**src/rtl/led_pio_out_if.sv**
```systemverilog
// Avalon-MM slave bus bundle for the LED output PIO.
// No waitrequest; readdata is returned one cycle after the address.
interface led_pio_out_if;
  logic [2:0]  address;
  logic        chipselect;
  logic        write_n;
  logic [31:0] writedata;
  logic [31:0] readdata;

  modport master (
    output address, chipselect, write_n, writedata,
    input  readdata
  );

  modport slave (
    input  address, chipselect, write_n, writedata,
    output readdata
  );
endinterface

```
**src/rtl/led_pio_out.sv**
```systemverilog
// LED output PIO: data register with set/clear ports, per-bit blink mask and period prescaler.
// Writes land on out_port one edge after the strobe, reads have 1-cycle latency; never stalls the bus.
module led_pio_out #(
  parameter int                    DATA_WIDTH   = 18,
  parameter int                    PERIOD_WIDTH = 24,
  parameter logic [DATA_WIDTH-1:0] RESET_VALUE  = '0
) (
  input  logic                  clk,
  input  logic                  reset,
  led_pio_out_if.slave          bus,
  output logic [DATA_WIDTH-1:0] out_port
);

  localparam logic [2:0] ADDR_DATA     = 3'd0;
  localparam logic [2:0] ADDR_MASK     = 3'd1;
  localparam logic [2:0] ADDR_PERIOD   = 3'd2;
  localparam logic [2:0] ADDR_STATUS   = 3'd3;
  localparam logic [2:0] ADDR_OUTSET   = 3'd4;
  localparam logic [2:0] ADDR_OUTCLEAR = 3'd5;

  logic [DATA_WIDTH-1:0]   data_q, data_d;
  logic [DATA_WIDTH-1:0]   mask_q, mask_d;
  logic [PERIOD_WIDTH-1:0] period_q, period_d;
  logic [PERIOD_WIDTH-1:0] cnt_q, cnt_d;
  logic                    phase_q, phase_d;
  logic [DATA_WIDTH-1:0]   out_d;
  logic [31:0]             rd_mux;
  logic                    wr;
  logic [DATA_WIDTH-1:0]   wd_data;
  logic                    unused_wd;

  assign wr        = bus.chipselect & ~bus.write_n;
  assign wd_data   = bus.writedata[DATA_WIDTH-1:0];
  assign unused_wd = ^bus.writedata;

  always_comb begin
    data_d   = data_q;
    mask_d   = mask_q;
    period_d = period_q;
    if (wr) begin
      case (bus.address)
        ADDR_DATA:     data_d   = wd_data;
        ADDR_MASK:     mask_d   = wd_data;
        ADDR_PERIOD:   period_d = bus.writedata[PERIOD_WIDTH-1:0];
        ADDR_OUTSET:   data_d   = data_q | wd_data;
        ADDR_OUTCLEAR: data_d   = data_q & ~wd_data;
        default:       ;
      endcase
    end
  end

  // A PERIOD write restarts the prescaler so the first toggle lands on the next cycle.
  always_comb begin
    cnt_d   = cnt_q;
    phase_d = phase_q;
    if (wr && bus.address == ADDR_PERIOD) begin
      cnt_d   = '0;
      phase_d = 1'b0;
    end else if (period_q == '0) begin
      cnt_d   = '0;
      phase_d = 1'b0;
    end else if (cnt_q == '0) begin
      cnt_d   = period_q - PERIOD_WIDTH'(1);
      phase_d = ~phase_q;
    end else begin
      cnt_d   = cnt_q - PERIOD_WIDTH'(1);
    end
  end

  assign out_d = data_d & ~(mask_d & {DATA_WIDTH{phase_d}});

  always_comb begin
    rd_mux = '0;
    case (bus.address)
      ADDR_DATA:   rd_mux = 32'(data_q);
      ADDR_MASK:   rd_mux = 32'(mask_q);
      ADDR_PERIOD: rd_mux = 32'(period_q);
      ADDR_STATUS: rd_mux = {31'd0, phase_q};
      default:     rd_mux = '0;
    endcase
  end

  always_ff @(posedge clk or posedge reset) begin
    if (reset) begin
      data_q       <= RESET_VALUE;
      mask_q       <= '0;
      period_q     <= '0;
      cnt_q        <= '0;
      phase_q      <= 1'b0;
      out_port     <= RESET_VALUE;
      bus.readdata <= '0;
    end else begin
      data_q       <= data_d;
      mask_q       <= mask_d;
      period_q     <= period_d;
      cnt_q        <= cnt_d;
      phase_q      <= phase_d;
      out_port     <= out_d;
      bus.readdata <= rd_mux;
    end
  end

endmodule

```
**src/flat_wrapper.sv**
```systemverilog
// flat-port wrapper written by rule: the top's interface ports become plain ports
module led_pio_out_flat 
#(
  parameter int                    DATA_WIDTH   = 18,
  parameter int                    PERIOD_WIDTH = 24,
  parameter logic [DATA_WIDTH-1:0] RESET_VALUE  = '0
)
  (clk, reset, out_port, bus_address, bus_chipselect, bus_write_n, bus_writedata, bus_readdata);
  led_pio_out_if bus_i ();
  input  logic clk;
  input  logic reset;
  output logic [DATA_WIDTH-1:0] out_port;
  input wire logic [$bits(bus_i.address)-1:0] bus_address;
  input wire logic [$bits(bus_i.chipselect)-1:0] bus_chipselect;
  input wire logic [$bits(bus_i.write_n)-1:0] bus_write_n;
  input wire logic [$bits(bus_i.writedata)-1:0] bus_writedata;
  output wire logic [$bits(bus_i.readdata)-1:0] bus_readdata;
  assign bus_i.address = bus_address;
  assign bus_i.chipselect = bus_chipselect;
  assign bus_i.write_n = bus_write_n;
  assign bus_i.writedata = bus_writedata;
  assign bus_readdata = bus_i.readdata;
  led_pio_out #(.DATA_WIDTH(DATA_WIDTH), .PERIOD_WIDTH(PERIOD_WIDTH), .RESET_VALUE(RESET_VALUE)) u_core (.clk(clk), .reset(reset), .bus(bus_i), .out_port(out_port));
endmodule
```
**config.mk**
```make
export PLATFORM = ihp-sg13g2
export DESIGN_NAME = led_pio_out_flat
export DESIGN_NICKNAME = d
export VERILOG_FILES = /design/src/rtl/led_pio_out_if.sv /design/src/rtl/led_pio_out.sv /design/src/flat_wrapper.sv
export SDC_FILE = /design/constraint.sdc
export NUM_CORES = 1
export LEC_CHECK = 0
export ABC_AREA = 1
export BUFFER_PORTS_ARGS = -buffer_cell sg13g2_buf_2
export CORE_MARGIN = 24
export CORE_UTILIZATION = 45
export CTS_BUF_LIST = sg13g2_buf_16
export CTS_CLUSTER_DIAMETER = 100
export DETAILED_ROUTE_END_ITERATION = 6
export PLACE_DENSITY_LB_ADDON = 0.3
export SKIP_LAST_GASP = 1
export SLEW_MARGIN = 20
export SYNTH_ARGS = -nofsm -noshare
export SYNTH_HDL_FRONTEND = slang
export SYNTH_SLANG_ARGS = --single-unit
```
**constraint.sdc**
```tcl
create_clock -name clk -period 3.4 [get_ports clk]
set_clock_uncertainty 0.15 [all_clocks]
set_input_delay 0.34 -clock clk [delete_from_list [all_inputs] [get_ports clk]]
set_output_delay 0.34 -clock clk [all_outputs]
set_load 0.02 [all_outputs]
```
# Word-level counts from Yosys, hierarchy flattened
# Cells that the tools add are included.
dict set report word_totals {
  ff_bits 127
  latchBits 0
  mem_bits_rw 0
  rom_bits 0
  inputBits 39
  out_inout_bits 50
  elab_cells 39
  memories 0
}
dict set report op_classes {
  n_addsub 2
  n_mul 0
  div 0
  magnitude_cmp 0
  n_eq_ne 5
  shifts 0
  mux 11
  n_bitwise 9
  n_reduce_logical 5
}
# cell count
set ops {}
lappend ops {{$pmux W24 S4} 1}
lappend ops {{$mux W24} 3}
lappend ops {{$and A18 B18 Y18} 3}
lappend ops {{$mux W18} 3}
lappend ops {{$pmux W18 S3} 1}
lappend ops {{$logic_not A24 Y1} 2}
lappend ops {{$sub A24 B1 Y24 const B} 2}
lappend ops {{$not A18 Y18} 2}
lappend ops {{$or A18 B18 Y18} 1}
lappend ops {{$eq A3 B2 Y1 const B} 2}
lappend ops {{$eq A3 B3 Y1 const B} 2}
lappend ops {{$eq A3 B1 Y1 const B} 1}
lappend ops {{$logic_not A3 Y1} 1}
lappend ops {{$mux W1} 3}
lappend ops {{$not A1 Y1} 2}
lappend ops {{$reduce_and A2 Y1} 1}
lappend ops {{$and A1 B1 Y1} 1}
lappend ops {{$logic_and A1 B1 Y1} 1}

# Logic depth before layout (Yosys ltp)
# Gate-level depths: netlist (run 1).
dict set report depth {
  ltp_word 7
  mapped_depth 18
  ltp_nobuf 17
}

# Worst setup path after synthesis (run 1)
# Ideal clock, no wire load.
dict set report synth_path {
  path_kind {reg2reg}
  start {register u_core.cnt_q[5]}
  end {register u_core.cnt_q[18]}
  arrival_time_ns 1.465
  path_slack_ns 1.659
  stages_incl_launch_ff 16
  path_buffers 0
  synth_period_minus_slack_ns 1.741
  cell_sequence {dfrbpq_1 > inv_2 > nand2_2 > nor2_2 > inv_2 > nor2_1 > nand2_2 > nor2_2 > a21oi_1 > nand4_1 > nor3_2 > nand4_1 > nor3_2 > nand3_1 > nand2b_1 > a21oi_1}
}
dict set report synth_between {
  elab_chain_len 4
  word_cells_on_any_way 5
}
# element line
set synth_lines {}
lappend synth_lines {{start: declaration} led_pio_out.sv:24} ;# logic [PERIOD_WIDTH-1:0] cnt_q, cnt_d;
lappend synth_lines {{start signal: assignment} led_pio_out.sv:96} ;# cnt_q <= cnt_d;
lappend synth_lines {{$sub A24 B1 Y24 or $logic_not A24 Y1 (tied branches)} {led_pio_out.sv:66, led_pio_out.sv:62}}
lappend synth_lines {{$mux W24 *} led_pio_out.sv:62} ;# end else if (cnt_q == '0) begin
lappend synth_lines {{$mux W24 *} led_pio_out.sv:59} ;# end else if (period_q == '0) begin
lappend synth_lines {{$mux W24 *} led_pio_out.sv:56} ;# if (wr && bus.address == ADDR_PERIOD) begin
lappend synth_lines {{named net u_core.cnt_d[18]} led_pio_out.sv:24}
# The timed path passes the listed nets; every way through them passes the cells marked *.
# A chain may end at the register's enable or synchronous reset.

# Worst setup path in the final report (run 1)
dict set report layout_path {
  start {register u_core.cnt_q[5]}
  end {register u_core.cnt_q[21]}
}
# The elaborated chain is that of the path after synthesis.

==> results of run 1 <==
==> cell usage after synthesis (all sizes together) <==
library cell and instances:
o21ai 55, tielo 1, a21oi 50, nand4 5
or4 1, a22oi 18, nor2 37, nand3 29
inv 64, nand2 182, dfrbpq 127, a21o 2
nor4 5, nor3 5, nor2b 2, buf 33
nand2b 14
==> cell type report <==
class	instances	area share
Clock buffer	49	0.167
Clock inverter	1	0.000410
Sequential cell	127	0.468
Timing Repair Buffer	125	0.0781
Multi-Input combinational cell	405	0.255
Inverter	64	0.0265
Tie cell	8	0.00437
==> flip-flops by register name, indices dropped and copies added (netlist names) <==
name and flops:
u_core.data_q 18, u_core.phase_q 1, u_core.bus.readdata 24, u_core.cnt_q 24, u_core.period_q 24, u_core.out_port 18, u_core.mask_q 18
==> worst paths after layout <==
check / from / to / slack (ns) / cells after the start
setup reg to reg: u_core.cnt_q[5]$_DFF_PP0_ / u_core.cnt_q[21]$_DFF_PP0_ / 1.05 / 17
hold / removal: bus_writedata[21] / u_core.period_q[21]$_DFFE_PP0P_ / 0.09 / 3
setup / recovery: u_core.cnt_q[5]$_DFF_PP0_ / u_core.cnt_q[21]$_DFF_PP0_ / 1.05 / 17
max in group asynchronous: reset / u_core.mask_q[12]$_DFF_PP0_ / 1.89 / 6
min in group asynchronous: reset / u_core.data_q[0]$_DFF_PP0_ / 0.30 / 2
hold reg to reg: u_core.data_q[9]$_DFF_PP0_ / u_core.data_q[9]$_DFF_PP0_ / 0.15 / 2
==> layout by cell type (no fill, tap or decap) <==
cell,instances
a21o_1,2
a21oi_1,49
a21oi_2,1
a22oi_1,18
buf_1,53
buf_16,49
buf_2,72
dfrbpq_1,127
inv_1,63
inv_2,2
nand2_1,178
nand2_2,4
nand2b_1,13
nand2b_2,1
nand3_1,29
nand4_1,5
nor2_1,33
nor2_2,4
nor2b_1,2
nor3_1,3
nor3_2,2
nor4_1,5
o21ai_1,55
or4_1,1
tielo,8
==> report_power, final <==
part / switching (mW) / internal, mW / total (mW)
logic: 0.365 / 0.220 / 0.585
registers: 0.110 / 2.44 / 2.55
clock network: 0.668 / 2.08 / 2.75
total: 1.14 / 4.75 / 5.89
==> per-layer routing <==
layer   vias up  GRT usage
Metal1     2438          -
Metal2     2185      0.184
Metal3      116      0.109
Metal4        0    0.00508
Metal5        -          0
==> cell families after synthesis <==
kind of cell,count (synthesis),share of synthesized area
DFF,127,0.609
AOI/OAI and AO/OA,125,0.115
buffers and inverters,97,0.0581
and+or+nand+nor,280,0.217
other,1,0.000710
==> critical path, delay by kind of cell, from the launching register on <==
family / cells / cell delay [ns]
and+or+nand+nor: 11 / 1.29
buffers and inverters: 4 / 0.38
DFF: 1 / 0.19
AOI/OAI and AO/OA: 2 / 0.19
==> metrics.txt, run 1 <==
top cell type by total area after synthesis=dfrbpq_1; yosys warns=1; Peak Freq=roughly 0.43 GHz; Area after DPL=11,100 um2; largest net degree at the start of global routing=17; die width=between 150 and 200 um; minimum clock period=2.35 ns; RSZ-0062 raised after global routing=no; DRT antenna net count=0; ANT cells=0; setup TNS=0 ns; Layout Area Growth over Synthesis=30.1%; CP max-delay cell=nand4_1; clock sinks=approximately 130; Yosys reg bits=approximately 130; hold buffer count at CTS=0; Total Nets Final=approximately 820; final instance area=approximately 13,000 um2; WS Path Type=reg -> reg; initial antenna violation count=0; Metal4 routed WL=around 800 um; Num CTS Buffers=49; Final Hold Vio Count=0; Overall Global Routing Usage=0.0722; Worst Tran Pin Value=0.423 ns; Worst Hold Class=in -> reg; Power per Cell Area=443 nW/um2; max-fanout violation count=1; final setup vio count=0; CP endpoint kind=flop; clk buf depth=3; Post-CTS Setup Bufs=0; Die Y=~200 um; fin cells=roughly 780; critical path launch point type=flop; Peak supply drop=about 4.7 mV; Max Slew Vio Count=0; Placed Cells incl. Taps=about 730; maxcap violations=0; Final Cycle Share=0.690; DR WL Metal3=about 8.4 mm; routed via count=between 4,000 and 5,000; H-tree depth=5; worst rel slew slack=0.831; via/cell ratio=around 6; Cell Area, Synth=around 10,000 um2; Fillers=1,153; DRT Metal2 WL=approximately 11 mm; syn_area_per_cell=~16 um2; GPL Wtd Cong=roughly 0.53; post-synthesis sequential area ratio=0.609; worst-path fanout max=8; register area=around 6200 um2; leakage=659 nW; CP Cell Sequence=inv_2 -> nand2_2 -> nor2_2 -> inv_2 -> nor2_1 -> nand2_2 -> nor2_2 -> buf_1 -> a21oi_1 -> nand4_1 -> nor3_2 -> nand4_1 -> nor3_2 -> buf_1 -> nand3_1 -> nand2_1 -> a21oi_1; Starting Density=0.461; failing checks=fanout limit; layout cell share with drive strength beyond 1=0.173; # IOs=slightly below 90; total power=just under 6 mW; CTS root buffer=buf_16; multi-input logic area=around 3400 um2; tap cells=0; total wire length after detailed routing=20.6 mm; vias in the first global route=approximately 4,900; pre-CTS WS=between 1 and 1.5 ns; Core ar.=roughly 22,000 um2; Critical Path AT=~2.4 ns; Worst path max stage delay=approximately 0.31 ns; status=finished with violations; Synth top area share=0.609; ranking of synthesized cells by area=dfrbpq_1 (61%), nand2_1 (13%), o21ai_1 (4.9%); Clk pin slew, worst setup/hold paths=about 0.02 ns; synth unique cells=24; Port Buffers=72; Worst Setup Slack, final=roughly 1.1 ns; grt total ovfl=0; Iter 0 DRT Violations=roughly 250; CTS tree=done; Clock Latency Late Sink=approximately 0.28 ns; num rows=39; Mapped Cells=630; hold_ws=~0.086 ns; 1st-pass router iterations=4; hpwl dp=~15 mm; Die ar.=39,500 um2; DRC violation count after routing=0; Worst Path Required=approximately 3.4 ns; post-CTS sizing=0; WL per Instance=26.5 um; uppermost routed layer=Metal4; Core Util, Final=0.600; first-pass GRT wire length=approximately 33 mm
Power figures use the tool's default switching activity.
==> run 2: changes to the inputs <==
==> constraint.sdc (replaced) <==
create_clock -name clk -period 2 [get_ports clk]
set_clock_uncertainty 0.15 [all_clocks]
set_input_delay 0.2 -clock clk [delete_from_list [all_inputs] [get_ports clk]]
set_output_delay 0.2 -clock clk [all_outputs]
set_load 0.02 [all_outputs]
==> metrics.txt, run 2 (synthesis gave the netlist of run 1 again) <==
status=finished with violations; failing checks=fanout limit; first-pass GRT wire length=33.5 mm (+2.8%); most used cell, CP=nor2_2; largest net degree at the start of global routing=17 (unchanged); clock sinks=127 (unchanged); CTS root buffer=buf_16; via/cell ratio=6.00 (-1.4%); hpwl dp=15.5 mm (+2.6%); Core Util, Final=0.628 (+0.0282); maxcap violations=0 (unchanged); Peak supply drop=10.2 mV (+120%); Starting Density=0.461 (unchanged); CP endpoint kind=flop; H-tree depth=5 (unchanged); CP top delay family=simple AND/OR/NAND/NOR gates; critical path buffer and inverter count=2 (-2); final setup vio count=0 (unchanged); Placed Cells incl. Taps=744 (+2.1%); Core ar.=22,100 um2 (unchanged); routed via count=4,947 (+4.4%); pre-CTS WS=0.0435 ns (-1.11 ns); P_int=8.12 mW (+71%); WL per Instance=25.8 um (-2.7%); DRT antenna net count=0 (unchanged); clk buf depth=3 (unchanged); top flop regs=u_core.bus.readdata: 24 flops, u_core.cnt_q: 24 flops, u_core.period_q: 24 flops; Area after DPL=11,200 um2 (+1.0%); DRC violation count after routing=0 (unchanged); Sw Pwr=1.97 mW (+72%); Sw Share=0.195 (+0.000837); Critical Path AT=1.92 ns (-0.43 ns); critical path launch point type=flop; Worst Path Required=2.01 ns (-1.40 ns); leakage=638 nW (-3.1%); Final Cycle Share=0.957 (+0.267); die width=199 um (unchanged); combinational power share=0.105 (+0.006); Fillers=1,086 (-5.8%); Iter 0 DRT Violations=275 (+8.3%); Overall Global Routing Usage=0.0735 (+0.00132); Clock Latency Late Sink=0.28 ns (about the same); RSZ-0062 raised after global routing=yes; multi-input logic area=3430 um2 (+1.1%); Port Buffers=72 (unchanged); most common cell after layout, fill and taps aside=nand2_1; Worst Tran Pin Value=0.362 ns (-0.0604 ns); max-fanout violation count=1 (unchanged); register area=6230 um2 (about the same); vias in the first global route=5,054 (+3.9%); clock share of power=0.464 (-0.003); Worst path max stage delay=0.19 ns (-0.12 ns); commonest cells after routing, fill and taps aside=nand2_1 (175), dfrbpq_1 (124), buf_2 (73); part of the power in registers=0.431 (-0.002); grt total ovfl=0 (unchanged); layout cell share with drive strength beyond 1=0.183 (+0.00973); CTS tree=done; CP Cell Sequence=inv_1 -> nand2b_1 -> nor2_2 -> nand2_2 -> nor2_2 -> nand3_1 -> nand2b_2 -> nor2_2 -> nand4_1 -> nor3_2 -> nand4_1 -> nor3_2 -> buf_8 -> nand3_1 -> nand2b_1 -> a21oi_2; GPL Wtd Cong=0.517 (-1.8%); final instance area=13,900 um2 (+4.7%); minimum clock period=1.91 ns (-0.433 ns); Num CTS Buffers=49 (unchanged); 1st-pass router iterations=5 (+1); Peak Freq=0.522 GHz (+23%); Max Slew Vio Count=0 (unchanged); Worst Setup Slack, final=0.0856 ns (-0.967 ns); total wire length after detailed routing=21.3 mm (+3.1%); CP max-delay cell=nand4_1; Layout Area Growth over Synthesis=36.2%; Die ar.=39,500 um2 (unchanged); fin cells=825 (+5.9%); Worst Hold Class=in -> async; ANT cells=0 (unchanged); worst-path fanout max=8 (unchanged); hold_ws=0.0402 ns (-0.0457 ns); Clk pin slew, worst setup/hold paths=0.02 ns (about the same); setup TNS=0 ns (unchanged); # IOs=89 (unchanged); worst rel slew slack=0.855 (+0.0241); Total Nets Final=865 (+5.6%); Final Hold Vio Count=0 (unchanged); total power=10.1 mW (+71%); Power per Cell Area=725 nW/um2 (+64%); tap cells=0 (unchanged); Die Y=199 um (unchanged); WS Path Type=reg -> reg; num rows=39 (unchanged); initial antenna violation count=0 (unchanged)
[run 2: cell types whose count changed in the layout (fill, tap and decap cells not counted), sizes merged]
cell         previous run  this run
dlygate4sd3             0        24
buf                   174       196
[run 2: what timing repair did]
action	CTS	global route
hold buffers	24	0
endpoints found under the hold margin	65	0
endpoints found under the setup margin	0	10
setup buffers	0	7
resized for setup	0	16
[run 2: final cells by class]
type / count / share of cell area
multi-input cells: 405 / 0.247
repair buffers: 171 / 0.116
flip-flops and latches: 127 / 0.447
clock inverters: 1 / 0.000391
clock buffers: 49 / 0.160
inverters: 64 / 0.0256
tie cells: 8 / 0.00417
[run 2: worst paths after layout]
path / startpoint / cells after the start / to / slack (ns)
worst max-delay path: u_core.cnt_q[9]$_DFF_PP0_ / 16 / u_core.cnt_q[23]$_DFF_PP0_ / 0.09
worst min-delay path: reset / 2 / u_core.data_q[0]$_DFF_PP0_ / 0.04
worst max register to register: u_core.cnt_q[9]$_DFF_PP0_ / 16 / u_core.cnt_q[23]$_DFF_PP0_ / 0.09
worst min register to register: u_core.data_q[9]$_DFF_PP0_ / 2 / u_core.data_q[9]$_DFF_PP0_ / 0.15
max in group asynchronous: reset / 4 / u_core.mask_q[16]$_DFF_PP0_ / 1.11
min in group clk: bus_address[2] / 4 / u_core.bus.readdata[0]$_DFF_PP0_ / 0.06
[run 2: power by group through the flow]
stage,logic (mW),clock network [mW],registers [mW]
2_1_floorplan,0.631,0,4.37
3_3_place_gp,0.959,0,4.35
3_5_place_dp,0.987,0,4.36
4_1_cts,1.03,4.70,4.34
5_1_grt,1.19,4.83,4.39
6_report,1.06,4.68,4.35
[run 2: routing by layer]
metal   global-route usage  part of all wire  vias up  routed length [um]
Metal1                   -                 -     2529                   -
Metal2               0.190              0.55     2280               11700
Metal3               0.112              0.41      133                8700
Metal4             0.00124             0.038        5                 804
Metal5                   0            0.0021        -                  44
==> run 3: changes to the inputs <==
--- a/config.mk
+++ b/config.mk
@@ -13,6 +13,7 @@
 export CTS_CLUSTER_DIAMETER = 100
 export DETAILED_ROUTE_END_ITERATION = 6
 export PLACE_DENSITY_LB_ADDON = 0.3
+export SETUP_SLACK_MARGIN = 0.5
 export SKIP_LAST_GASP = 1
 export SLEW_MARGIN = 20
 export SYNTH_ARGS = -nofsm -noshare
==> metrics.txt, run 3 (synthesis gave the netlist of run 1 again) <==
status=finished with violations; failing checks=fanout limit; start point of the worst min-delay path=bus_address[2]; DR WL Metal3=9.02 mm (+3.6%); Critical Path Source=u_core.cnt_q[4]$_DFF_PP0_; critical path launch point type=flop; final setup vio count=0 (unchanged); Die Y=199 um (unchanged); Final Hold Vio Count=0 (unchanged); Clock Latency Late Sink=0.28 ns (about the same); WS Path Type=reg -> reg; initial antenna violation count=0 (unchanged); Fillers=1,010 (-7.0%); CP endpoint kind=flop; H-tree depth=5 (unchanged); clock sinks=127 (unchanged); CTS root buffer=buf_16; Critical Path AT=1.94 ns (+0.02 ns); Port Buffers=72 (unchanged); DRT antenna net count=0 (unchanged); Core ar.=22,100 um2 (unchanged); routed via count=5,148 (+4.1%); Layout Area Growth over Synthesis=42.7%; Worst R2R Start=u_core.cnt_q[4]$_DFF_PP0_; Total Nets Final=904 (+4.5%); GPL Wtd Cong=0.508 (-1.7%); worst rel slew slack=0.823 (-0.0321); 1st-pass router iterations=5 (unchanged); WL per Instance=26.2 um (+1.5%); Overall Global Routing Usage=0.0762 (+0.00268); maxcap violations=0 (unchanged); total power=10.4 mW (+2.9%); leakage=616 nW (-3.5%); Core Util, Final=0.658 (+0.0298); largest net degree at the start of global routing=17 (unchanged); uppermost routed layer=Metal4; Area after DPL=11,200 um2 (+0.34%); Die ar.=39,500 um2 (unchanged); Worst Path Required=2.01 ns (about the same); DRC violation count after routing=0 (unchanged); Worst Tran Pin Value=0.443 ns (+0.0805 ns); Final Cycle Share=0.968 (+0.0110); ANT cells=0 (unchanged); total wire length after detailed routing=22.6 mm (+6.4%); Clk pin slew, worst setup/hold paths=0.02 ns (about the same); first-pass GRT wire length=34.6 mm (+3.3%); Iter 0 DRT Violations=298 (+8.4%); Power per Cell Area=712 nW/um2 (-1.7%); grt total ovfl=0 (unchanged); die width=199 um (unchanged); # IOs=89 (unchanged); Worst Hold Class=in -> reg; tap cells=0 (unchanged); layout cell share with drive strength beyond 1=0.260 (+0.0771); Starting Density=0.461 (unchanged); most common cell after layout, fill and taps aside=nand2_1; max-fanout violation count=1 (unchanged); hpwl dp=15.5 mm (about the same); via/cell ratio=5.95 (-0.75%); top flop regs=u_core.bus.readdata: 24 flops, u_core.cnt_q: 24 flops, u_core.period_q: 24 flops; Num CTS Buffers=49 (unchanged); setup TNS=0 ns (unchanged); vias in the first global route=5,097 (+0.85%); num rows=39 (unchanged); Max Slew Vio Count=0 (unchanged); clk buf depth=3 (unchanged); Metal4 routed WL=937 um (+17%); minimum clock period=1.94 ns (+0.0219 ns); Peak Freq=0.516 GHz (-1.1%); commonest cells after routing, fill and taps aside=nand2_1 (166), dfrbpq_1 (113), buf_1 (93); final instance area=14,600 um2 (+4.7%); Peak supply drop=8.87 mV (-13%); worst-path fanout max=8 (unchanged); CTS tree=done; DRT Metal2 WL=12.7 mm (+8.2%); RSZ-0062 raised after global routing=yes
[run 3: per-stage QoR]
stage,hold WS (ns),setup slack (ns),cells
5_1_grt,0.0397,-0.0271,865
3_5_place_dp,0.144,0.0212,741
2_1_floorplan,0.128,0.266,637
4_1_cts,0.00587,0.145,847
3_3_place_gp,0.140,0.0942,741
6_report,0.0559,0.0637,865
[run 3: final timing paths]
check                                                     to  cells after the start  slack (ns)
hold / removal              u_core.bus.readdata[0]$_DFF_PP0_                      4        0.06
min in group asynchronous         u_core.mask_q[2]$_DFF_PP0_                      3        0.37
setup reg to reg                  u_core.cnt_q[23]$_DFF_PP0_                     18        0.06
hold reg to reg            u_core.bus.readdata[23]$_DFF_PP0_                      2        0.13
max in group asynchronous        u_core.mask_q[12]$_DFF_PP0_                      6        0.76
setup / recovery                  u_core.cnt_q[23]$_DFF_PP0_                     18        0.06
[run 3: layer usage]
layer | vias up | global-route usage
Metal1 | 2615 | -
Metal2 | 2364 | 0.198
Metal3 | 169 | 0.114
Metal4 | 0 | 0.00237
Metal5 | - | 0
[run 3: where the power goes]
| part | internal [mW] | switching (mW) | total (mW) |
|---|---|---|---|
| combinational | 0.546 | 0.757 | 1.30 |
| clock | 3.54 | 1.16 | 4.70 |
| sequential | 4.17 | 0.209 | 4.38 |
| total | 8.26 | 2.12 | 10.4 |
[run 3: timing repair]
item | CTS | global route
hold buffers | 25 | 0
endpoints found under the setup margin | 39 | 41
resized for setup | 44 | 40
pin swaps | 15 | 21
setup buffers | 30 | 18
endpoints found under the hold margin | 64 | 0
[run 3: cell type report]
type / instances / area, um2 / area share
clock buffers: 49 / 2220 / 0.152
clock inverters: 2 / 10.9 / 0.000747
inverters: 64 / 392 / 0.0269
multi-input cells: 405 / 3590 / 0.246
flip-flops and latches: 127 / 6250 / 0.429
tie cells: 8 / 58.1 / 0.00398
repair buffers: 210 / 2050 / 0.141
[run 3: critical path, cell delays in order, from the launching register on]
cell and delay (ns):
dfrbpq_2 0.20, inv_2 0.04, nand2_2 0.03, nor2_2 0.04, inv_2 0.03, nor2_2 0.03
nand2_2 0.04, nor2_2 0.04, buf_1 0.08, buf_2 0.09, a21oi_1 0.13, inv_2 0.07
nor3_2 0.14, nand4_1 0.20, nor3_2 0.15, buf_8 0.12, nand3_1 0.10, nand2b_1 0.08
a21oi_2 0.06
